This run uses the ASAP7 PDK with modified .lib files. The gates' delay, capacitance and power values were changed, so the results differ from those of the original ASAP7. The other PDK files (.lef, .gds, wire RC) are unchanged.

==> src/rtl/stack_sequencer.sv <==
// ---------------------------------------------------------------------------
// stack_sequencer
//
// Walks the push and pop masks of a decoded stack instruction, issuing one
// 16-bit stack bus cycle per selected register. Pushes run first in ascending
// bit order (lowest set bit each time), pops follow in descending bit order
// (highest set bit each time). SP is tracked locally and written back once in
// the FINISH cycle.
//
// Ports:
//   clk, reset          core clock, asynchronous active-high reset
//   start               begin a sequence (only honoured while idle)
//   push_mask/pop_mask  STACK_* register masks, latched on accepted start
//   sp_in               SP at start, latched
//   operand_in          word pushed for STACK_OPERAND
//   reg_rdata           register-file read data for reg_sel
//   busy                high while a sequence is in flight (incl. done cycle)
//   mem_req/mem_wr      stack bus request, 1 = write
//   mem_addr/mem_wdata  SS-relative offset and push data
//   mem_ack/mem_rdata   transfer completion and pop data
//   reg_sel             one-hot register of the current transfer / writeback
//   reg_we/reg_wdata    register-file write strobe and data (pops)
//   operand_out/valid   popped STACK_OPERAND word and its update pulse
//   sp_we/sp_out        final SP write-back
//   done                one-cycle completion pulse
// ---------------------------------------------------------------------------
module stack_sequencer (
    input  logic        clk,
    input  logic        reset,
    input  logic        start,
    input  logic [15:0] push_mask,
    input  logic [15:0] pop_mask,
    input  logic [15:0] sp_in,
    input  logic [15:0] operand_in,
    input  logic [15:0] reg_rdata,
    output logic        busy,
    output logic        mem_req,
    output logic        mem_wr,
    output logic [15:0] mem_addr,
    output logic [15:0] mem_wdata,
    input  logic        mem_ack,
    input  logic [15:0] mem_rdata,
    output logic [15:0] reg_sel,
    output logic        reg_we,
    output logic [15:0] reg_wdata,
    output logic [15:0] operand_out,
    output logic        operand_valid,
    output logic        sp_we,
    output logic [15:0] sp_out,
    output logic        done
);

    localparam logic [15:0] STACK_SP         = 16'h0010;
    localparam logic [15:0] STACK_SP_DISCARD = 16'h0020;
    localparam logic [15:0] STACK_OPERAND    = 16'h8000;

    typedef enum logic [1:0] {IDLE, PUSH, POP, FINISH} state_t;

    state_t      state, next_state;
    logic [15:0] push_rem, pop_rem;
    logic [15:0] sp_cur, sp_orig;
    logic [15:0] push_bit, pop_bit;
    logic        push_skip;
    logic        wb_we, wb_op;
    logic [15:0] wb_sel, wb_data, operand_q;

    // Lowest set bit of the remaining push mask (two's-complement trick) and
    // highest set bit of the remaining pop mask (last match in the scan wins).
    always_comb begin
        push_bit = push_rem & (~push_rem + 16'd1);
        pop_bit  = '0;
        for (int i = 0; i < 16; i++) begin
            if (pop_rem[i]) pop_bit = 16'd1 << i;
        end
        push_skip = (push_bit == STACK_SP_DISCARD);
    end

    // State register; reset aborts any sequence in flight.
    always_ff @(posedge clk or posedge reset) begin
        if (reset) state <= IDLE;
        else       state <= next_state;
    end

    // Next-state logic. A bit retires on ack, or on its own for a pushed
    // SP_DISCARD, and the phase ends once the remaining mask would be empty.
    always_comb begin
        next_state = state;
        case (state)
            IDLE: begin
                if (start) begin
                    if (push_mask != 16'd0)     next_state = PUSH;
                    else if (pop_mask != 16'd0) next_state = POP;
                    else                        next_state = FINISH;
                end
            end
            PUSH: begin
                if ((push_skip || mem_ack) && ((push_rem & ~push_bit) == 16'd0))
                    next_state = (pop_rem != 16'd0) ? POP : FINISH;
            end
            POP: begin
                if (mem_ack && ((pop_rem & ~pop_bit) == 16'd0))
                    next_state = FINISH;
            end
            FINISH:  next_state = IDLE;
            default: next_state = IDLE;
        endcase
    end

    // Datapath: latched masks, SP tracking and the registered pop writeback.
    // Writeback strobes default low so they only last one cycle.
    always_ff @(posedge clk or posedge reset) begin
        if (reset) begin
            push_rem  <= '0;
            pop_rem   <= '0;
            sp_cur    <= '0;
            sp_orig   <= '0;
            wb_we     <= 1'b0;
            wb_op     <= 1'b0;
            wb_sel    <= '0;
            wb_data   <= '0;
            operand_q <= '0;
        end else begin
            wb_we <= 1'b0;
            wb_op <= 1'b0;
            case (state)
                IDLE: begin
                    if (start) begin
                        push_rem <= push_mask;
                        pop_rem  <= pop_mask;
                        sp_cur   <= sp_in;
                        sp_orig  <= sp_in;
                    end
                end
                PUSH: begin
                    if (push_skip) begin
                        push_rem <= push_rem & ~push_bit;
                    end else if (mem_ack) begin
                        push_rem <= push_rem & ~push_bit;
                        sp_cur   <= sp_cur - 16'd2;
                    end
                end
                POP: begin
                    if (mem_ack) begin
                        pop_rem <= pop_rem & ~pop_bit;
                        sp_cur  <= sp_cur + 16'd2;
                        wb_sel  <= pop_bit;
                        wb_data <= mem_rdata;
                        if (pop_bit == STACK_OPERAND) begin
                            wb_op     <= 1'b1;
                            operand_q <= mem_rdata;
                        end else if (pop_bit != STACK_SP && pop_bit != STACK_SP_DISCARD) begin
                            wb_we <= 1'b1;
                        end
                    end
                end
                default: ;
            endcase
        end
    end

    // Outputs. A pending register writeback owns reg_sel for its cycle, even
    // when it overlaps the next pop request.
    always_comb begin
        busy          = (state != IDLE);
        mem_req       = 1'b0;
        mem_wr        = 1'b0;
        mem_addr      = '0;
        mem_wdata     = '0;
        reg_sel       = '0;
        sp_we         = 1'b0;
        sp_out        = '0;
        done          = 1'b0;
        case (state)
            PUSH: begin
                if (!push_skip) begin
                    mem_req  = 1'b1;
                    mem_wr   = 1'b1;
                    mem_addr = sp_cur - 16'd2;
                    reg_sel  = push_bit;
                    if (push_bit == STACK_SP)           mem_wdata = sp_orig;
                    else if (push_bit == STACK_OPERAND) mem_wdata = operand_in;
                    else                                mem_wdata = reg_rdata;
                end
            end
            POP: begin
                mem_req  = 1'b1;
                mem_addr = sp_cur;
                reg_sel  = pop_bit;
            end
            FINISH: begin
                sp_we  = 1'b1;
                sp_out = sp_cur;
                done   = 1'b1;
            end
            default: ;
        endcase
        if (wb_we) reg_sel = wb_sel;
        reg_we        = wb_we;
        reg_wdata     = wb_we ? wb_data : 16'd0;
        operand_valid = wb_op;
        operand_out   = operand_q;
    end

endmodule

==> config.mk <==
export PLATFORM = asap7
export DESIGN_NAME = stack_sequencer
export DESIGN_NICKNAME = d
export VERILOG_FILES = /design/src/rtl/stack_sequencer.sv
export SDC_FILE = /design/constraint.sdc
export NUM_CORES = 1
export LEC_CHECK = 0
export BUFFER_PORTS_ARGS = -buffer_cell BUFx2_ASAP7_75t_R
export CAP_MARGIN = 20
export CORE_MARGIN = 1
export CORE_UTILIZATION = 39
export CORNER = TC
export CTS_CLUSTER_DIAMETER = 5
export CTS_CLUSTER_SIZE = 14
export DETAILED_ROUTE_END_ITERATION = 16
export PLACE_DENSITY = 0.58
export SYNTH_ARGS = -nofsm -noshare
export SYNTH_HDL_FRONTEND = slang
export SYNTH_SLANG_ARGS = --single-unit
export TC_NLDM_LIB_FILES = /design/modified/asap7sc7p5t_AO_RVT_TT_nldm_211120.lib /design/modified/asap7sc7p5t_INVBUF_RVT_TT_nldm_220122.lib /design/modified/asap7sc7p5t_OA_RVT_TT_nldm_211120.lib /design/modified/asap7sc7p5t_SIMPLE_RVT_TT_nldm_211120.lib /design/modified/asap7sc7p5t_SEQ_RVT_TT_nldm_220123.lib
==> constraint.sdc <==
# times in ps, capacitances in fF
create_clock -name clk -period 1440 [get_ports clk]
set_clock_uncertainty 10 [all_clocks]
set_input_delay 216 -clock clk [delete_from_list [all_inputs] [get_ports clk]]
set_output_delay 216 -clock clk [all_outputs]
set_load 2 [all_outputs]
==> asap7_excerpts/config.mk <==
# Some lines of asap7/config.mk
# The design's config.mk overrides what is set with ?=.
export DONT_USE_CELLS          = *x1p*_ASAP7* *xp*_ASAP7*
export DONT_USE_CELLS          += SDF* ICG*
export MIN_ROUTING_LAYER       ?= M2
export MIN_CLK_ROUTING_LAYER   ?= M4
export MAX_ROUTING_LAYER       ?= M7
==> asap7_excerpts/tech.lef <==
# Some lines of asap7/lef/asap7_tech_1x_201209.lef
LAYER M1
  TYPE ROUTING ;
  DIRECTION VERTICAL ;
  PITCH 0.036 ;
  WIDTH 0.018 ;
END M1
LAYER M2
  TYPE ROUTING ;
  DIRECTION HORIZONTAL ;
  WIDTH 0.018 ;
  PITCH 0.045 0.036 ;
END M2
LAYER M3
  TYPE ROUTING ;
  DIRECTION VERTICAL ;
  PITCH 0.036 ;
  WIDTH 0.018 ;
END M3
LAYER M4
  TYPE ROUTING ;
  DIRECTION HORIZONTAL ;
  PITCH 0.048 ;
  WIDTH 0.024 ;
END M4
LAYER M5
  TYPE ROUTING ;
  DIRECTION VERTICAL ;
  PITCH 0.048 ;
  WIDTH 0.024 ;
END M5
LAYER M6
  TYPE ROUTING ;
  DIRECTION HORIZONTAL ;
  PITCH 0.064 ;
  WIDTH 0.032 ;
END M6
LAYER M7
  TYPE ROUTING ;
  DIRECTION VERTICAL ;
  PITCH 0.064 ;
  WIDTH 0.032 ;
  TYPE ROUTING ;
  DIRECTION VERTICAL ;
END M7
# Some lines of asap7/lef/asap7sc7p5t_28_R_1x_220121a.lef
SITE asap7sc7p5t
  CLASS CORE ;
  SIZE 0.054 BY 0.270 ;
END asap7sc7p5t
==> asap7_excerpts/setRC.tcl <==
# Some lines of asap7/setRC.tcl
# kohm/um and fF/um, for estimates until the routed wires are extracted.
set_layer_rc -layer M2 -resistance 4.62311E-02 -capacitance 1.84542E-01
set_layer_rc -layer M3 -resistance 3.63251E-02 -capacitance 1.53955E-01
set_layer_rc -layer M4 -resistance 2.03083E-02 -capacitance 1.89434E-01
set_layer_rc -layer M5 -resistance 1.93005E-02 -capacitance 1.71593E-01
set_layer_rc -layer M6 -resistance 1.18619E-02 -capacitance 1.76146E-01
set_layer_rc -layer M7 -resistance 1.25311E-02 -capacitance 1.47030E-01
set_wire_rc -signal -resistance 3.23151E-02 -capacitance 1.73323E-01
set_wire_rc -clock -resistance 5.13971E-02 -capacitance 1.44549E-01
==> asap7_excerpts/modified/cells.lib <==
/* modified .lib: these are not the original PDK's values */
/* Excerpt of the modified library that the flow read. Cells: for some kinds of gate, the type with
   the most total area after synthesis of run 1. It also covers part of the worst setup path after
   layout of run 1. Some of that path's arcs have their delay table, with only the index points near
   the path's slews and loads. Where several tables fit an arc's edges, the slowest sets its delay;
   tables that set no delay on this path are left out. Further tables are examples, with their first
   few index points only. All files have the units and conditions of the first. Everything else is
   left out. */
/* /design/modified/asap7sc7p5t_AO_RVT_TT_nldm_211120.lib (modified) */
library (asap7sc7p5t_AO_RVT_TT_nldm_211120) {
  delay_model : table_lookup;
  capacitive_load_unit (1,ff);
  leakage_power_unit : "1pW";
  time_unit : "1ps";
  voltage_unit : "1V";
  nom_voltage : 0.7;
  lu_table_template (delay_template_7x7_x1) {
    variable_1 : input_net_transition;
    variable_2 : total_output_net_capacitance;
  }
  cell (AO21x1_ASAP7_75t_R) {
    area : 0.08748;
    leakage_power () {
      value : 104.346;
    }
    pin (Y) {
      direction : output;
      function : "(A1 * A2) + (B)";
      max_capacitance : 46.08;
    }
    pin (A1) {
      direction : input;
      capacitance : 0.511543;
    }
    pin (A2) {
      direction : input;
      capacitance : 0.524418;
    }
    pin (B) {
      direction : input;
      capacitance : 0.525078;
    }
  }
  cell (AO33x2_ASAP7_75t_R) {
    area : 0.1458;
    pin (Y) {
      direction : output;
      function : "(A1 * A2 * A3) + (B1 * B2 * B3)";
      max_capacitance : 92.16;
      timing () {
        related_pin : "B1";
        timing_sense : positive_unate;
        timing_type : combinational;
        when : "(A1 * A2 * !A3 * B2 * B3)";
        cell_fall (delay_template_7x7_x1) {
          index_1 ("80, 160");
          index_2 ("1.44, 2.88");
          values ( \
            "62.3273, 66.7664", \
            "80.643, 85.4227" \
          );
        }
      }
    }
    pin (A1) {
      direction : input;
      capacitance : 0.453272;
    }
    pin (A2) {
      direction : input;
      capacitance : 0.394649;
    }
    pin (A3) {
      direction : input;
      capacitance : 0.425192;
    }
    pin (B1) {
      direction : input;
      capacitance : 0.48341;
    }
    pin (B2) {
      direction : input;
      capacitance : 0.430457;
    }
    pin (B3) {
      direction : input;
      capacitance : 0.449911;
    }
  }
}
/* /design/modified/asap7sc7p5t_INVBUF_RVT_TT_nldm_220122.lib (modified) */
library (asap7sc7p5t_INVBUF_RVT_TT_nldm_211120) {
  lu_table_template (delay_template_7x7_x1) {
    variable_1 : input_net_transition;
    variable_2 : total_output_net_capacitance;
  }
  power_lut_template (power_template_7x7_x1) {
    variable_1 : input_transition_time;
    variable_2 : total_output_net_capacitance;
  }
  cell (BUFx2_ASAP7_75t_R) {
    area : 0.0729;
    leakage_power () {
      value : 141.883;
    }
    pin (Y) {
      direction : output;
      function : "A";
      max_capacitance : 92.16;
      timing () {
        related_pin : "A";
        timing_sense : positive_unate;
        timing_type : combinational;
        cell_fall (delay_template_7x7_x1) {
          index_1 ("5, 10, 20");
          index_2 ("2.88, 5.76");
          values ( \
            "27.1123, 33.7434", \
            "29.2631, 35.895", \
            "33.7921, 40.3395" \
          );
        }
      }
      internal_power () {
        related_pin : "A";
        rise_power (power_template_7x7_x1) {
          index_1 ("5, 10, 20");
          index_2 ("1.44, 2.88, 5.76");
          values ( \
            "0.255476, 0.267693, 0.278725", \
            "0.250118, 0.26132, 0.273814", \
            "0.238965, 0.246116, 0.254138" \
          );
        }
      }
    }
    pin (A) {
      direction : input;
      capacitance : 0.448794;
    }
  }
  cell (INVx1_ASAP7_75t_R) {
    area : 0.04374;
    leakage_power () {
      value : 69.0644;
    }
    pin (Y) {
      direction : output;
      function : "!A";
      max_capacitance : 46.08;
    }
    pin (A) {
      direction : input;
      capacitance : 0.533138;
    }
  }
  cell (INVx4_ASAP7_75t_R) {
    area : 0.08748;
    pin (Y) {
      direction : output;
      function : "!A";
      max_capacitance : 184.32;
      timing () {
        related_pin : "A";
        timing_sense : negative_unate;
        timing_type : combinational;
        cell_fall (delay_template_7x7_x1) {
          index_1 ("160, 320");
          index_2 ("5.76, 11.52");
          values ( \
            "41.452, 59.7406", \
            "53.6898, 79.0854" \
          );
        }
      }
    }
    pin (A) {
      direction : input;
      capacitance : 2.00935;
    }
  }
}
/* /design/modified/asap7sc7p5t_OA_RVT_TT_nldm_211120.lib (modified) */
library (asap7sc7p5t_OA_RVT_TT_nldm_211120) {
  lu_table_template (delay_template_7x7_x1) {
    variable_1 : input_net_transition;
    variable_2 : total_output_net_capacitance;
  }
  power_lut_template (power_template_7x7_x1) {
    variable_1 : input_transition_time;
    variable_2 : total_output_net_capacitance;
  }
  cell (OA21x2_ASAP7_75t_R) {
    area : 0.10206;
    leakage_power () {
      value : 140.479;
    }
    pin (Y) {
      direction : output;
      function : "(A1 * B) + (A2 * B)";
      max_capacitance : 92.16;
      timing () {
        related_pin : "A2";
        timing_sense : positive_unate;
        timing_type : combinational;
        cell_fall (delay_template_7x7_x1) {
          index_1 ("10, 20, 40");
          index_2 ("1.44, 2.88");
          values ( \
            "21.597, 24.5765", \
            "24.3065, 27.2849", \
            "29.4825, 32.4781" \
          );
        }
      }
      internal_power () {
        related_pin : "B";
        when : "(!A1 * A2)";
        rise_power (power_template_7x7_x1) {
          index_1 ("5, 10, 20");
          index_2 ("1.44, 2.88");
          values ( \
            "0.154469, 0.161933", \
            "0.151176, 0.158415", \
            "0.147454, 0.150806" \
          );
        }
      }
    }
    pin (A1) {
      direction : input;
      capacitance : 0.493669;
    }
    pin (A2) {
      direction : input;
      capacitance : 0.520553;
    }
    pin (B) {
      direction : input;
      capacitance : 0.509662;
    }
  }
}
/* /design/modified/asap7sc7p5t_SIMPLE_RVT_TT_nldm_211120.lib (modified) */
library (asap7sc7p5t_SIMPLE_RVT_TT_nldm_211120) {
  lu_table_template (delay_template_7x7_x1) {
    variable_1 : input_net_transition;
    variable_2 : total_output_net_capacitance;
  }
  cell (AND2x2_ASAP7_75t_R) {
    area : 0.08748;
    leakage_power () {
      value : 263.623;
    }
    pin (Y) {
      direction : output;
      function : "(A * B)";
      max_capacitance : 92.16;
      timing () {
        related_pin : "B";
        timing_sense : positive_unate;
        timing_type : combinational;
        cell_fall (delay_template_7x7_x1) {
          index_1 ("40, 80");
          index_2 ("23.04, 46.08, 92.16");
          values ( \
            "57.6982, 89.5747, 153.232", \
            "66.1074, 97.9124, 161.553" \
          );
        }
      }
    }
    pin (A) {
      direction : input;
      capacitance : 0.541325;
    }
    pin (B) {
      direction : input;
      capacitance : 0.589481;
    }
  }
  cell (MAJx2_ASAP7_75t_R) {
    area : 0.13122;
    leakage_power () {
      value : 200.574;
    }
    pin (Y) {
      direction : output;
      function : "(A * B) + (A * C) + (B * C)";
      max_capacitance : 92.16;
      timing () {
        related_pin : "A";
        timing_sense : positive_unate;
        timing_type : combinational;
        cell_rise (delay_template_7x7_x1) {
          index_1 ("5, 10, 20");
          index_2 ("1.44, 2.88");
          values ( \
            "19.1897, 22.5949", \
            "20.496, 23.8944", \
            "23.3604, 26.7455" \
          );
        }
      }
    }
    pin (A) {
      direction : input;
      capacitance : 0.603594;
    }
    pin (B) {
      direction : input;
      capacitance : 1.13899;
    }
    pin (C) {
      direction : input;
      capacitance : 0.9686;
    }
  }
  cell (NAND2x1_ASAP7_75t_R) {
    area : 0.08748;
    leakage_power () {
      value : 102.184;
    }
    pin (Y) {
      direction : output;
      function : "(!A) + (!B)";
      max_capacitance : 46.08;
    }
    pin (A) {
      direction : input;
      capacitance : 1.14861;
    }
    pin (B) {
      direction : input;
      capacitance : 1.14878;
    }
  }
  cell (NAND2x2_ASAP7_75t_R) {
    area : 0.1458;
    pin (Y) {
      direction : output;
      function : "(!A) + (!B)";
      max_capacitance : 92.16;
      timing () {
        related_pin : "A";
        timing_sense : negative_unate;
        timing_type : combinational;
        cell_rise (delay_template_7x7_x1) {
          index_1 ("80, 160, 320");
          index_2 ("5.76, 11.52");
          values ( \
            "38.1463, 50.7361", \
            "52.5429, 70.0613", \
            "73.3567, 96.9206" \
          );
        }
      }
    }
    pin (A) {
      direction : input;
      capacitance : 2.22958;
    }
    pin (B) {
      direction : input;
      capacitance : 2.36584;
    }
  }
  cell (NOR2x1_ASAP7_75t_R) {
    area : 0.08748;
    leakage_power () {
      value : 68.1121;
    }
    pin (Y) {
      direction : output;
      function : "(!A * !B)";
      max_capacitance : 46.08;
      timing () {
        related_pin : "A";
        timing_sense : negative_unate;
        timing_type : combinational;
        cell_rise (delay_template_7x7_x1) {
          index_1 ("5, 10, 20");
          index_2 ("0.72, 1.44, 2.88");
          values ( \
            "7.40693, 9.64603, 14.0571", \
            "8.60691, 10.8637, 15.2977", \
            "10.5121, 13.0233, 17.4811" \
          );
        }
      }
    }
    pin (A) {
      direction : input;
      capacitance : 1.1816;
    }
    pin (B) {
      direction : input;
      capacitance : 1.20027;
    }
  }
  cell (OR3x1_ASAP7_75t_R) {
    area : 0.08748;
    leakage_power () {
      value : 140.277;
    }
    pin (Y) {
      direction : output;
      function : "(A) + (B) + (C)";
      max_capacitance : 46.08;
      timing () {
        related_pin : "A";
        timing_sense : positive_unate;
        timing_type : combinational;
        cell_rise (delay_template_7x7_x1) {
          index_1 ("5, 10");
          index_2 ("0.72, 1.44, 2.88");
          values ( \
            "9.97853, 12.2737, 16.6355", \
            "11.2353, 13.5262, 17.8948" \
          );
        }
      }
    }
    pin (A) {
      direction : input;
      capacitance : 0.709811;
    }
    pin (B) {
      direction : input;
      capacitance : 0.663674;
    }
    pin (C) {
      direction : input;
      capacitance : 0.664018;
    }
  }
  cell (TIEHIx1_ASAP7_75t_R) {
    area : 0.04374;
    leakage_power () {
      value : 0.982053;
    }
    pin (H) {
      direction : output;
      function : "1";
    }
  }
  cell (XNOR2x2_ASAP7_75t_R) {
    area : 0.16038;
    leakage_power () {
      value : 234.172;
    }
    pin (Y) {
      direction : output;
      function : "(A * B) + (!A * !B)";
      max_capacitance : 92.16;
      timing () {
        related_pin : "A";
        timing_sense : positive_unate;
        timing_type : combinational;
        when : "B";
        cell_rise (delay_template_7x7_x1) {
          index_1 ("5, 10, 20");
          index_2 ("1.44, 2.88, 5.76");
          values ( \
            "18.5456, 21.6754, 27.0504", \
            "19.5234, 22.6529, 28.0289", \
            "21.4274, 24.5464, 29.9024" \
          );
        }
      }
    }
    pin (A) {
      direction : input;
      capacitance : 0.943475;
    }
    pin (B) {
      direction : input;
      capacitance : 0.912138;
    }
  }
}
/* /design/modified/asap7sc7p5t_SEQ_RVT_TT_nldm_220123.lib (modified) */
library (asap7sc7p5t_SEQ_RVT_TT_nldm_220123) {
  lu_table_template (delay_template_7x7) {
    variable_1 : input_net_transition;
    variable_2 : total_output_net_capacitance;
  }
  power_lut_template (passive_power_template_7x1) {
    variable_1 : input_transition_time;
  }
  cell (DFFASRHQNx1_ASAP7_75t_R) {
    area : 0.37908;
    leakage_power () {
      value : 398.206;
    }
    pin (QN) {
      direction : output;
      function : "IQN";
      max_capacitance : 46.08;
      timing () {
        related_pin : "CLK";
        timing_sense : non_unate;
        timing_type : rising_edge;
        cell_rise (delay_template_7x7) {
          index_1 ("5, 10, 20");
          index_2 ("11.52, 23.04");
          values ( \
            "104.421, 150.885", \
            "106.168, 152.631", \
            "109.581, 155.886" \
          );
        }
      }
    }
    pin (CLK) {
      direction : input;
      capacitance : 0.449012;
      internal_power () {
        when : "(!D * !RESETN * !SETN * !QN)";
        rise_power (passive_power_template_7x1) {
          index_1 ("5, 10, 20");
          values ( \
            "0.224292, 0.221851, 0.217752" \
          );
        }
      }
    }
    pin (D) {
      direction : input;
      capacitance : 0.544829;
    }
    pin (RESETN) {
      direction : input;
      capacitance : 0.717596;
    }
    pin (SETN) {
      direction : input;
      capacitance : 1.04707;
    }
    ff (IQN,IQNN) {
      clear : "!SETN";
      clocked_on : "CLK";
      next_state : "!D";
      preset : "!RESETN";
    }
  }
}
# results with the modified .lib
After elaboration in Yosys (flattened, before gate mapping)
Cells that the tools add are included.
Word-level totals
  word-level logic and storage cells: 113
  flip-flop bits (word level): 116
  output and inout port bits: 103
Operators by class
  multiplexer cells: 57
  $add $sub $neg: 3
  equal/unequal tests: 16
  bitwise logic cells: 6
  reductions and logical operators: 21
Operators by type and width (count)
  16-bit two-way mux: 33
  16-bit case mux with 2 select lines: 4
  16-bit bitwise AND: 3
  16-bit NOT: 3
  16-bit case mux with 3 select lines: 1
  16-bit nonzero test: 3
  16-bit equality test (second input constant): 2
  16-bit zero test: 2
  16-bit by 1-bit adder with 16-bit output (second input constant): 1
  16-bit by 2-bit adder with 16-bit output (second input constant): 1
  16-bit by 5-bit equality test with 1-bit output (second input constant): 1
  16-bit by 6-bit equality test with 1-bit output (second input constant): 1
  16-bit by 5-bit inequality test with 1-bit output (second input constant): 1
  16-bit by 6-bit inequality test with 1-bit output (second input constant): 1
  16-bit by 2-bit subtractor with 16-bit output (second input constant): 1
  1-bit two-way mux: 13
  2-bit inequality test (second input constant): 6
  3-bit AND reduction: 4
  2-bit two-way mux: 4
  2-bit case mux with 4 select lines: 1
  2-bit nonzero test: 3
  5-bit AND reduction: 1
  2-bit equality test (second input constant): 2
  2-bit AND reduction: 2
  other kinds (7): 9

Longest topological paths before layout
Gate-level depths: netlist of run 1.
  depth after elaboration: 22
  depth in mapped cells: 10
  gate-level depth less buffers: 6

Worst setup path before layout of run 1
Ideal clock, no wire load.
  kind: register to output
  start point: register push_rem[1]
  end point: output mem_wdata[10]
  stages on the path, launching flop included: 11
  arrival time: 308.8 ps
  buffers on the path: 4
  slack: 905.2 ps
  cells stage by stage: DFFASRHQNx1 BUFx6f AND4x2 BUFx12f NAND3x2 OR4x2 BUFx12f AND2x2 AO21x1 OA211x2 BUFx6f
On the way
  longest elaborated chain between the ends: 8
  elaborated cells between the ends (all ways): 10
RTL lines
  start, declared: RTL line 60  | logic [15:0] push_rem, pop_rem;
  start signal, assigned: RTL line 128  | push_rem <= push_mask;
  start signal, assigned: RTL line 136  | push_rem <= push_rem & ~push_bit;
  start signal, assigned: RTL line 138  | push_rem <= push_rem & ~push_bit;
  16-bit NOT: RTL line 70  | push_bit = push_rem & (~push_rem + 16'd1);
  16-bit by 1-bit adder with 16-bit output: RTL line 70
  16-bit bitwise AND (*): RTL line 70
  16-bit equality test: RTL line 181  | else if (push_bit == STACK_OPERAND) mem_wdata = operand_in;
  16-bit two-way mux: RTL line 181
  16-bit two-way mux: RTL line 180  | if (push_bit == STACK_SP) mem_wdata = sp_orig;
  16-bit two-way mux (*): RTL line 175  | if (!push_skip) begin
  16-bit two-way mux (*): RTL line 173  | case (state)
  end, declared: RTL line 40  | output logic [15:0] mem_wdata,
Mark *: on every way between the ends. The rest lies on a longest branch, timed or not.

Worst setup path after layout of run 1
  start point: register state[0]
  end point: output reg_sel[9]
On the way
  longest elaborated chain between the ends: 3
  elaborated cells between the ends (all ways): 4
RTL lines
  start, declared: RTL line 59  | state_t state, next_state;
  start signal, assigned: RTL line 81  | else state <= next_state;
  2-bit equality test / 2-bit by 1-bit equality test with 1-bit output (equally long branches): RTL line 173
  16-bit case mux with 2 select lines (*): RTL line 173
  16-bit two-way mux (*): RTL line 197  | if (wb_we) reg_sel = wb_sel;
  end, declared: RTL line 43  | output logic [15:0] reg_sel,
Marked as above.

Use of the excerpt's cells after synthesis of run 1
Cells by type
  DFFASRHQNx1: count 116, total area 43.973 µm²
  BUFx2: count 124, total area 9.040 µm²
  OA21x2: count 73, total area 7.450 µm²
  AO21x1: count 79, total area 6.911 µm²
  NAND2x1: count 70, total area 6.124 µm²
  AND2x2: count 56, total area 4.899 µm²
  INVx1: count 86, total area 3.762 µm²
  OR3x1: count 43, total area 3.762 µm²
  NOR2x1: count 33, total area 2.887 µm²
  XNOR2x2: count 8, total area 1.283 µm²
  MAJx2: count 5, total area 0.656 µm²
  AO33x2: count 2, total area 0.292 µm²
  NAND2x2: count 1, total area 0.146 µm²
  INVx4: count 1, total area 0.087 µm²
  TIEHIx1: count 1, total area 0.044 µm²
  types not in the excerpt (33): count 266, total area 31.653 µm²
  all cells: count 964, total area 122.968 µm²

Worst setup path after layout of run 1, arc by arc
Extracted parasitics: loads include the wires, and delays are computed at the effective capacitance, not at the whole load.
Launch
  kind: register to output
  launch clock arrival: 102.2 ps
Arcs
  DFFASRHQNx1: timing arc CLK -> QN, transitions rise -> rise, wire delay to the input 0.0 ps, input slew 18.9 ps, fanout 19, output load 16.61 fF, arc delay 127.8 ps, output arrival 230.0 ps
  INVx4: timing arc A -> Y, transitions rise -> fall, wire delay to the input 3.2 ps, input slew 164.7 ps, fanout 10, output load 8.03 fF, arc delay 48.9 ps, output arrival 282.1 ps
  AND2x2: timing arc B -> Y, transitions fall -> fall, wire delay to the input 0.4 ps, input slew 63.1 ps, fanout 38, output load 29.63 fF, arc delay 66.9 ps, output arrival 349.3 ps
  NAND2x2: timing arc A -> Y, transitions fall -> rise, wire delay to the input 5.2 ps, input slew 100.7 ps, fanout 8, output load 7.81 fF, arc delay 46.6 ps, output arrival 401.2 ps
  INVx2: timing arc A -> Y, transitions rise -> fall, wire delay to the input 0.4 ps, input slew 53.6 ps, fanout 22, output load 13.97 fF, arc delay 55.9 ps, output arrival 457.5 ps
  AO33x2: timing arc B1 -> Y, transitions fall -> fall, wire delay to the input 1.0 ps, input slew 83.3 ps, fanout 1, output load 0.63 fF, arc delay 60.6 ps, output arrival 519.1 ps
  OA21x2: timing arc A2 -> Y, transitions fall -> fall, wire delay to the input 0.1 ps, input slew 14.2 ps, fanout 1, output load 0.58 fF, arc delay 20.9 ps, output arrival 540.1 ps
  BUFx2: timing arc A -> Y, transitions fall -> fall, wire delay to the input 0.0 ps, input slew 10.6 ps, fanout 1, output load 3.26 fF, arc delay 30.0 ps, output arrival 570.1 ps
End of the path
  arrival time: 571.2 ps
  required time: 1214.0 ps
  slack: 642.8 ps

# results with the modified .lib
==> out/qor_table.md, run 1 <==
| Step | Result | Value |
| --- | --- | --- |
| timing | Final count of negative-setup-slack endpoints | 0 |
| setup path | Highest net fanout along the worst path | 38 |
| timing | Setup TNS Final | 0 ps |
| pwr | Leak Pwr | 118 nW |
| logic synthesis | Number of synthesis warnings | 1 |
| setup path | Worst-path cell with the longest stage delay | DFFASRHQNx1_ASAP7_75t_R |
| drt | Via count | 10,200 |
| logic synthesis | Post-synthesis register bit count | 116 |
| final layout | Highest-count cells in the layout ignoring fill and taps | BUFx2_ASAP7_75t_R (202), DFFASRHQNx1_ASAP7_75t_R (116), TIEHIx1_ASAP7_75t_R (116) |
| setup path | Cell depth of the worst flop-to-flop path | 7 |
| cts | Clock tree sinks | 116 |
| logic synthesis | Register area share after synthesis | 0.358 |
| final layout | Most common cell after layout, fill and taps aside | BUFx2_ASAP7_75t_R |
| final layout | Ant. Diodes | 0 |
| drt | Count of TritonRoute iterations in the first routing pass | 3 |
| logic synthesis | Primary flip-flop cell chosen by synthesis mapping | DFFASRHQNx1_ASAP7_75t_R |
| drt | Final WL | 3410 um |
| drt | Routed wirelength normalized by instance count | 2.62 um |
| die | Chip Height | 19.8 um |
| cts | Clock insertion delay at the later pin of the skew report | 103 ps |
| global routing | Remaining Overflow, GRT | 0 |
| drt | Number of design rule violations left after detail routing | 0 |
| drt | Ratio of routed vias to standard cells | 7.80 |
| pwr | Overall power of the completed layout | 0.000746 W |
| cts | Hold buffer count at cts | 0 |
| final layout | Final layout net count | 1,260 |
| setup path | CP Cell Sequence | INVx4 > AND2x2 > NAND2x2 > INVx2 > AO33x2 > OA21x2 > BUFx2 |
| final layout | Layout overhead on the synthesized area | 14.8% |
| global routing | Global-route wire length before repair | 5050 um |
| cts | CTS tree | done |
| die | Number of placement rows | 65 |
| logic synthesis | Fraction of post-synthesis cell area in the top cell type by area | 0.358 |
| flow run | Total of max-cap violations | 0 |
| die | Horizontal extent of the die | 19.8 um |
| setup path | Category of the worst setup path capture point | output pin |
| logic synthesis | Unique masters post-synth | 48 |
| placement | Final estimated routing congestion in global placement | 0.598 |
| setup path | R2R Path Start | state[1] |
| global routing | Overall global routing resource usage | 0.104 |
| timing | RSZ-0062 raised after global routing | false |
| cts | Post-cts gate resize count | 0 |
| logic synthesis | Post-synthesis area per instance | 0.128 um2 |
| setup path | Type of origin of the critical path | register |
| drt | M4 routed wirelength | 361 um |
| cts | Number of levels in the clock H-tree | 4 |
| final layout | Fraction of layout instances using a drive strength above 1 | 0.378 |
| timing | Total count of max-transition violations in the final report | 0 |
| timing | Number of endpoints with negative hold slack in the final report | 0 |
| cts | Buffer count from post-CTS setup fixing | 0 |
| pwr | Peak supply drop | 0.00132 V |
| logic synthesis | Post-Synthesis Cells | 964 |
| timing | Worst slew pin tran | 228 ps |
| placement | Quantity of I/O buffers inserted on ports | 202 |
| setup path | Required time at the endpoint of the critical path | 1214 ps |
| logic synthesis | Leading area contributor after synthesis | DFFASRHQNx1_ASAP7_75t_R |
| hold path | Critical hold path startpoint | wb_sel[13] |
| setup path | Setup slack of the worst register-to-register path | 970 ps |
| setup path | Largest stage delay on the critical path | 128 ps |
| setup path | Worst Setup Path Type | register to output pin |
| global routing | Maximum number of pins on one net before global-route repair | 80 |
| placement | HPWL after DPL | 2510 um |
| timing | Maximum clock frequency | 1250 MHz |
| pwr | Power density over the cells | 5290 mW/mm2 |
| setup path | Endpoint of the most critical register-to-register path | sp_cur[5] |
| die | Floorplan die area | 390 um2 |
| cts | Clock slew seen by the registers of the worst setup and hold paths | 20 ps |
| cts | Clock buffer count from CTS | 17 |
| timing | Period minus WS final | 797 ps |
| run status | Status | finished clean |
| global routing | Vias in the first global route | 9,013 |
| cts | Max Buffers Root-to-Sink | 2 |
| hold path | Worst Hold Class | register to register |
| logic synthesis | Top cells by area in the synthesized netlist | DFFASRHQNx1_ASAP7_75t_R (36%), BUFx2_ASAP7_75t_R (7.4%), OA21x2_ASAP7_75t_R (6.1%), AO21x1_ASAP7_75t_R (5.6%), NAND2x1_ASAP7_75t_R (5.0%) |
| timing | Rel. slew slack | 0.289 |
| drt | Final ANT Viol Nets | 0 |
| setup path | Arr. time, crit path | 571 ps |
| logic synthesis | Summed instance area of the synthesized netlist | 123 um2 |
| drt | Wire length on M3 | 1650 um |
| hold path | Depth of the worst hold-timing path | 1 |
| die | Std-Cell Core Area | 311 um2 |
| logic synthesis | FFs w/ async S/R, synth | 1.00 |
| hold path | Worst hold endpoint | wb_sel[13] |
| die | Number of ports placed on the die boundary | 203 |
| drt | Routed length on M2 | 1230 um |
| cts | Clock root buffer | BUFx4_ASAP7_75t_R |
| timing | Share of the clock period used by the worst path | 0.554 |
| die | Initial core utilization | 0.396 |
| drt | DRC violation total after the first TritonRoute iteration | 285 |
==> metal layers <==
layer  track usage  share of wire  vias up
M7               0              0        -
M6               0              0        0
M5          0.0334          0.049        2
M4          0.0314           0.11      151
M3           0.209           0.48      724
M2           0.233           0.36     5663
M1               -              -     3626
==> cells by family after synthesis <==
group,synth area share
fa+ha+maj,0.00534
simple gates,0.226
xor+xnor,0.0117
compound gates,0.270
other cells,0.000356
buf+inv,0.129
flops,0.358
==> where the power goes <==
group	total (W)	switching [W]	internal (W)
clock	0.000130	0.0000460	0.0000838
sequential	0.000194	0.0000632	0.000131
combinational	0.000423	0.000211	0.000212
total	0.000746	0.000320	0.000426
==> synthesized netlist by cell type, types with 2 or more instances <==
master / n
AND3x1_ASAP7_75t_R: 33
BUFx6f_ASAP7_75t_R: 10
AOI22x1_ASAP7_75t_R: 2
OAI21x1_ASAP7_75t_R: 24
OA21x2_ASAP7_75t_R: 73
OA22x2_ASAP7_75t_R: 3
NAND2x1_ASAP7_75t_R: 70
OA222x2_ASAP7_75t_R: 2
AO21x1_ASAP7_75t_R: 79
OR2x2_ASAP7_75t_R: 11
XNOR2x2_ASAP7_75t_R: 8
AO221x1_ASAP7_75t_R: 5
AOI21x1_ASAP7_75t_R: 18
AO31x2_ASAP7_75t_R: 2
BUFx3_ASAP7_75t_R: 6
OA211x2_ASAP7_75t_R: 25
BUFx4f_ASAP7_75t_R: 3
OA33x2_ASAP7_75t_R: 3
BUFx2_ASAP7_75t_R: 124
INVx1_ASAP7_75t_R: 86
OAI22x1_ASAP7_75t_R: 5
AND5x2_ASAP7_75t_R: 2
DFFASRHQNx1_ASAP7_75t_R: 116
BUFx12f_ASAP7_75t_R: 2
OR3x1_ASAP7_75t_R: 43
AO32x1_ASAP7_75t_R: 51
OR5x1_ASAP7_75t_R: 9
AND5x1_ASAP7_75t_R: 11
AND2x2_ASAP7_75t_R: 56
AND4x1_ASAP7_75t_R: 19
OR4x1_ASAP7_75t_R: 5
AO22x1_ASAP7_75t_R: 4
MAJx2_ASAP7_75t_R: 5
NOR2x1_ASAP7_75t_R: 33
INVx2_ASAP7_75t_R: 2
AO33x2_ASAP7_75t_R: 2
==> how the worst max path moves through the flow <==
stage	start	end	slack (ps)
global placement	state[0]	reg_sel[9]	768
global route	state[0]	reg_sel[9]	622
CTS	state[0]	reg_sel[9]	646
finish	state[0]	reg_sel[9]	643
detailed placement	state[0]	reg_sel[9]	760
floorplan	reset	operand_out[0]	795
==> area by class of cell <==
cell class / instances / area [um2]
inverter: 89 / 4.01
fill: 1706 / 170
tie: 116 / 5.07
multi-input combinational: 613 / 63.1
tap: 130 / 3.79
timing repair buffer: 207 / 15.2
clock inverter: 14 / 2.32
sequential: 116 / 44.0
clock buffer: 18 / 3.69
==> state kept, by name, summed over array words and instances, names as in the netlist <==
| name | count |
|---|---|
| operand_out | 16 |
| pop_rem | 16 |
| push_rem | 16 |
| sp_cur | 16 |
| sp_orig | 16 |
| wb_data | 16 |
| wb_sel | 16 |
| state | 2 |
| operand_valid | 1 |
| reg_we | 1 |
==> stage by stage <==
stage               std cells  utilization  hold WS [ps]  cell area, um2  setup slack, ps
floorplan                1079            -          41.3             128              795
CTS                      1303        0.454          42.8             141              646
global placement         1271        0.435          43.0             135              768
finish                   1303        0.454          42.5             141              643
global route             1303        0.454          43.9             141              622
detailed placement       1271        0.435          43.3             135              760
==> critical path: cells and delay by family (launching register included) <==
family / cells / cell delay, ps
flip-flops: 1 / 128
buffers and inverters: 3 / 135
AO/OA/AOI/OAI: 2 / 82
AND/OR/NAND/NOR: 2 / 114
No activity file was read; power rests on OpenSTA's default activity.
==> run 2: changes to the inputs <==
==> constraint.sdc (replaced) <==
# times in ps, capacitances in fF
create_clock -name clk -period 830 [get_ports clk]
set_clock_uncertainty 10 [all_clocks]
set_input_delay 124.5 -clock clk [delete_from_list [all_inputs] [get_ports clk]]
set_output_delay 124.5 -clock clk [all_outputs]
set_load 2 [all_outputs]
# results with the modified .lib
==> run 2 against run 1 <==
Non-clock buffer count grew 2. Worst setup slack lost 520 ps. Routed wire length grew 0.47%. Critical endpoint unchanged. Largest cell class unchanged. Sequential share of layout area shrank 0.22 points. Total power grew 79%. Sequential power grew 74%. Worst hold slack lost 25 ps. Critical path depth is the same. Final cell count grew 0.15%. Global-route usage grew 0.072 points. Clock power grew 100%.
==> out/qor_table.md, run 2 (synthesis gave the netlist of run 1 again) <==
| Step | Result | Value | vs previous |
| --- | --- | --- | --- |
| drt | Routed wirelength normalized by instance count | 2.62 um | +0.32% |
| global routing | Vias in the first global route | 9,000 | -0.14% |
| setup path | Cell depth of the worst flop-to-flop path | 5 | -2 |
| cts | Max Buffers Root-to-Sink | 2 | unchanged |
| placement | Quantity of I/O buffers inserted on ports | 202 | unchanged |
| pwr | Power density over the cells | 9410 mW/mm2 | +78% |
| cts | CTS tree | done |  |
| setup path | Instance count on the critical path | 7 | unchanged |
| final layout | Ant. Diodes | 0 | unchanged |
| timing | Number of endpoints with negative hold slack in the final report | 0 | unchanged |
| setup path | Type of origin of the critical path | register |  |
| drt | Final WL | 3420 um | +0.47% |
| drt | Ratio of routed vias to standard cells | 7.71 | -1.2% |
| drt | Via count | 10,100 | -1.0% |
| drt | Top routing layer in use | M6 |  |
| die | Initial core utilization | 0.396 | unchanged |
| cts | Hold buffer count at cts | 0 | unchanged |
| timing | Total count of max-transition violations in the final report | 0 | unchanged |
| timing | Setup TNS Final | 0 ps | unchanged |
| run status | Status | finished clean |  |
| setup path | Worst-path cell with the longest stage delay | DFFASRHQNx1_ASAP7_75t_R |  |
| global routing | Maximum number of pins on one net before global-route repair | 113 | +41% |
| hold path | Worst Hold Class | primary input to asynchronous set/reset pin |  |
| global routing | Global-route wire length before repair | 5080 um | +0.57% |
| drt | Count of TritonRoute iterations in the first routing pass | 4 | +1 |
| timing | RSZ-0062 raised after global routing | false |  |
| cts | Clock buffer count from CTS | 17 | unchanged |
| timing | Period minus WS final | 706 ps |  |
| setup path | Gate family responsible for the most delay along the worst path | buffers and inverters |  |
| pwr | Leak Pwr | 121 nW | +1.9% |
| cts | Clock tree sinks | 116 | unchanged |
| die | Floorplan die area | 390 um2 | unchanged |
| flow run | Total of max-cap violations | 0 | unchanged |
| cts | Clock root buffer | BUFx4_ASAP7_75t_R |  |
| die | Number of placement rows | 65 | unchanged |
| pwr | Peak supply drop | 0.00289 V | +120% |
| cts | Clock slew seen by the registers of the worst setup and hold paths | 19 ps | about the same |
| cts | Post-cts gate resize count | 0 | unchanged |
| drt | Final ANT Viol Nets | 0 | unchanged |
| placement | HPWL after DPL | 2500 um | -0.32% |
| drt | Routed length on M2 | 1230 um | +0.41% |
| setup path | CP startpoint | state[0] |  |
| final layout | Layout overhead on the synthesized area | 15.6% |  |
| die | Horizontal extent of the die | 19.8 um | unchanged |
| die | Number of ports placed on the die boundary | 203 | unchanged |
| setup path | Critical Path End | reg_sel[9] |  |
| timing | Maximum clock frequency | 1420 MHz |  |
| die | Chip Height | 19.8 um | unchanged |
| final layout | Finished layout cell area | 142 um2 | +0.70% |
| cts | Number of levels in the clock H-tree | 4 | unchanged |
| timing | Share of the clock period used by the worst path | 0.851 |  |
| global routing | Overall global routing resource usage | 0.105 | +0.000717 |
| setup path | Required time at the endpoint of the critical path | 696 ps | -518 ps |
| final layout | Most common cell after layout, fill and taps aside | BUFx2_ASAP7_75t_R |  |
| cts | Buffer count from post-CTS setup fixing | 0 | unchanged |
| setup path | Endpoint of the most critical register-to-register path | operand_out[1] |  |
| final layout | Highest-count cells in the layout ignoring fill and taps | BUFx2_ASAP7_75t_R (202), DFFASRHQNx1_ASAP7_75t_R (116), TIEHIx1_ASAP7_75t_R (116) |  |
| setup path | R2R Path Start | state[0] |  |
| setup path | Crit path buf inv count | 3 | unchanged |
| timing | Final count of negative-setup-slack endpoints | 0 | unchanged |
| drt | M4 routed wirelength | 375 um | +3.9% |
| final layout | Final layout net count | 1,262 | +0.16% |
| drt | Wire length on M3 | 1650 um | -0.12% |
| setup path | CP Cell Sequence | INVx4 > AND2x2 > NAND2x2 > INVx2 > AO33x2 > OA21x2 > BUFx2 |  |
| drt | Number of design rule violations left after detail routing | 0 | unchanged |
| setup path | Largest stage delay on the critical path | 129 ps | about the same |
| setup path | Worst Setup Path Type | register to output pin |  |
| setup path | Highest net fanout along the worst path | 38 | unchanged |
| timing | Worst slew pin tran | 235 ps | +7.53 ps |
| setup path | Category of the worst setup path capture point | output pin |  |
| setup path | Arr. time, crit path | 572 ps | about the same |
| placement | Final estimated routing congestion in global placement | 0.586 | -2.0% |
| global routing | Remaining Overflow, GRT | 0 | unchanged |
| drt | DRC violation total after the first TritonRoute iteration | 340 | +19% |
| setup path | Setup slack of the worst register-to-register path | 384 ps | -585 ps |
| timing | Rel. slew slack | 0.265 | -0.0235 |
| final layout | Fraction of layout instances using a drive strength above 1 | 0.379 | +0.00106 |
| cts | Clock insertion delay at the later pin of the skew report | 104 ps | about the same |
| placement | Instance area after placement | 135 um2 | unchanged |
| die | Std-Cell Core Area | 311 um2 | unchanged |
## run 2: changes by cell type in the layout (fill, tap and decap cells not counted)
cell | before | now
BUFx16f_ASAP7_75t_R | 1 | 7
CKINVDCx5p33_ASAP7_75t_R | 3 | 2
CKINVDCx6p67_ASAP7_75t_R | 1 | 0
INVx3_ASAP7_75t_R | 0 | 1
INVx4_ASAP7_75t_R | 6 | 5
INVx5_ASAP7_75t_R | 5 | 4
INVx8_ASAP7_75t_R | 1 | 0
## run 2: layout make-up
| class | count | area [um2] |
|---|---|---|
| multi-input combinational | 613 | 63.1 |
| fill | 1720 | 169 |
| clock inverter | 10 | 1.39 |
| timing repair buffer | 209 | 15.9 |
| sequential | 116 | 44.0 |
| inverter | 89 | 4.01 |
| tap | 130 | 3.79 |
| clock buffer | 22 | 4.97 |
| tie | 116 | 5.07 |
## run 2: report_power, final
part / total [W] / internal, W / leakage, nW / switching (W)
Combinational: 0.000735 / 0.000369 / 83.7 / 0.000366
Sequential: 0.000337 / 0.000227 / 27.5 / 0.000111
Clock: 0.000265 / 0.000189 / 9.48 / 0.0000759
Total: 0.00134 / 0.000785 / 121 / 0.000553
## run 2: how the worst min path moves through the flow
stage               start               to  slack [ps]
3_5_place_dp    wb_sel[6]        wb_sel[6]          44
3_3_place_gp    wb_sel[6]        wb_sel[6]          43
6_report            reset  operand_out[14]          17
5_1_grt             reset  operand_out[15]           9
4_1_cts             reset  operand_out[15]          13
2_1_floorplan  wb_sel[13]       wb_sel[13]          41
## run 2: metal layers
metal,global-route usage,up-vias
M7,0,-
M6,0,0
M5,0.0322,2
M4,0.0313,156
M3,0.208,768
M2,0.239,5506
M1,-,3630
## run 2: through the flow
stage / instances / total power, W / worst slack [ps] / util / hold slack, ps
6_report: 1305 / 0.00134 / 124 / 0.457 / 17.4
5_1_grt: 1305 / 0.00138 / 97.1 / 0.457 / 9.19
4_1_cts: 1303 / 0.00133 / 126 / 0.455 / 13.2
3_5_place_dp: 1271 / 0.00107 / 238 / 0.435 / 43.6
3_3_place_gp: 1271 / 0.00107 / 250 / 0.435 / 43.0
2_1_floorplan: 1079 / 0.000997 / 276 / - / 41.3
## run 2: worst reg2reg max path, stage delays in order, from the launching register on
cell                     delay (ps)
DFFASRHQNx1_ASAP7_75t_R         129
INVx4_ASAP7_75t_R                50
OR3x1_ASAP7_75t_R                73
OR2x2_ASAP7_75t_R                38
INVx1_ASAP7_75t_R                79
OA21x2_ASAP7_75t_R               47
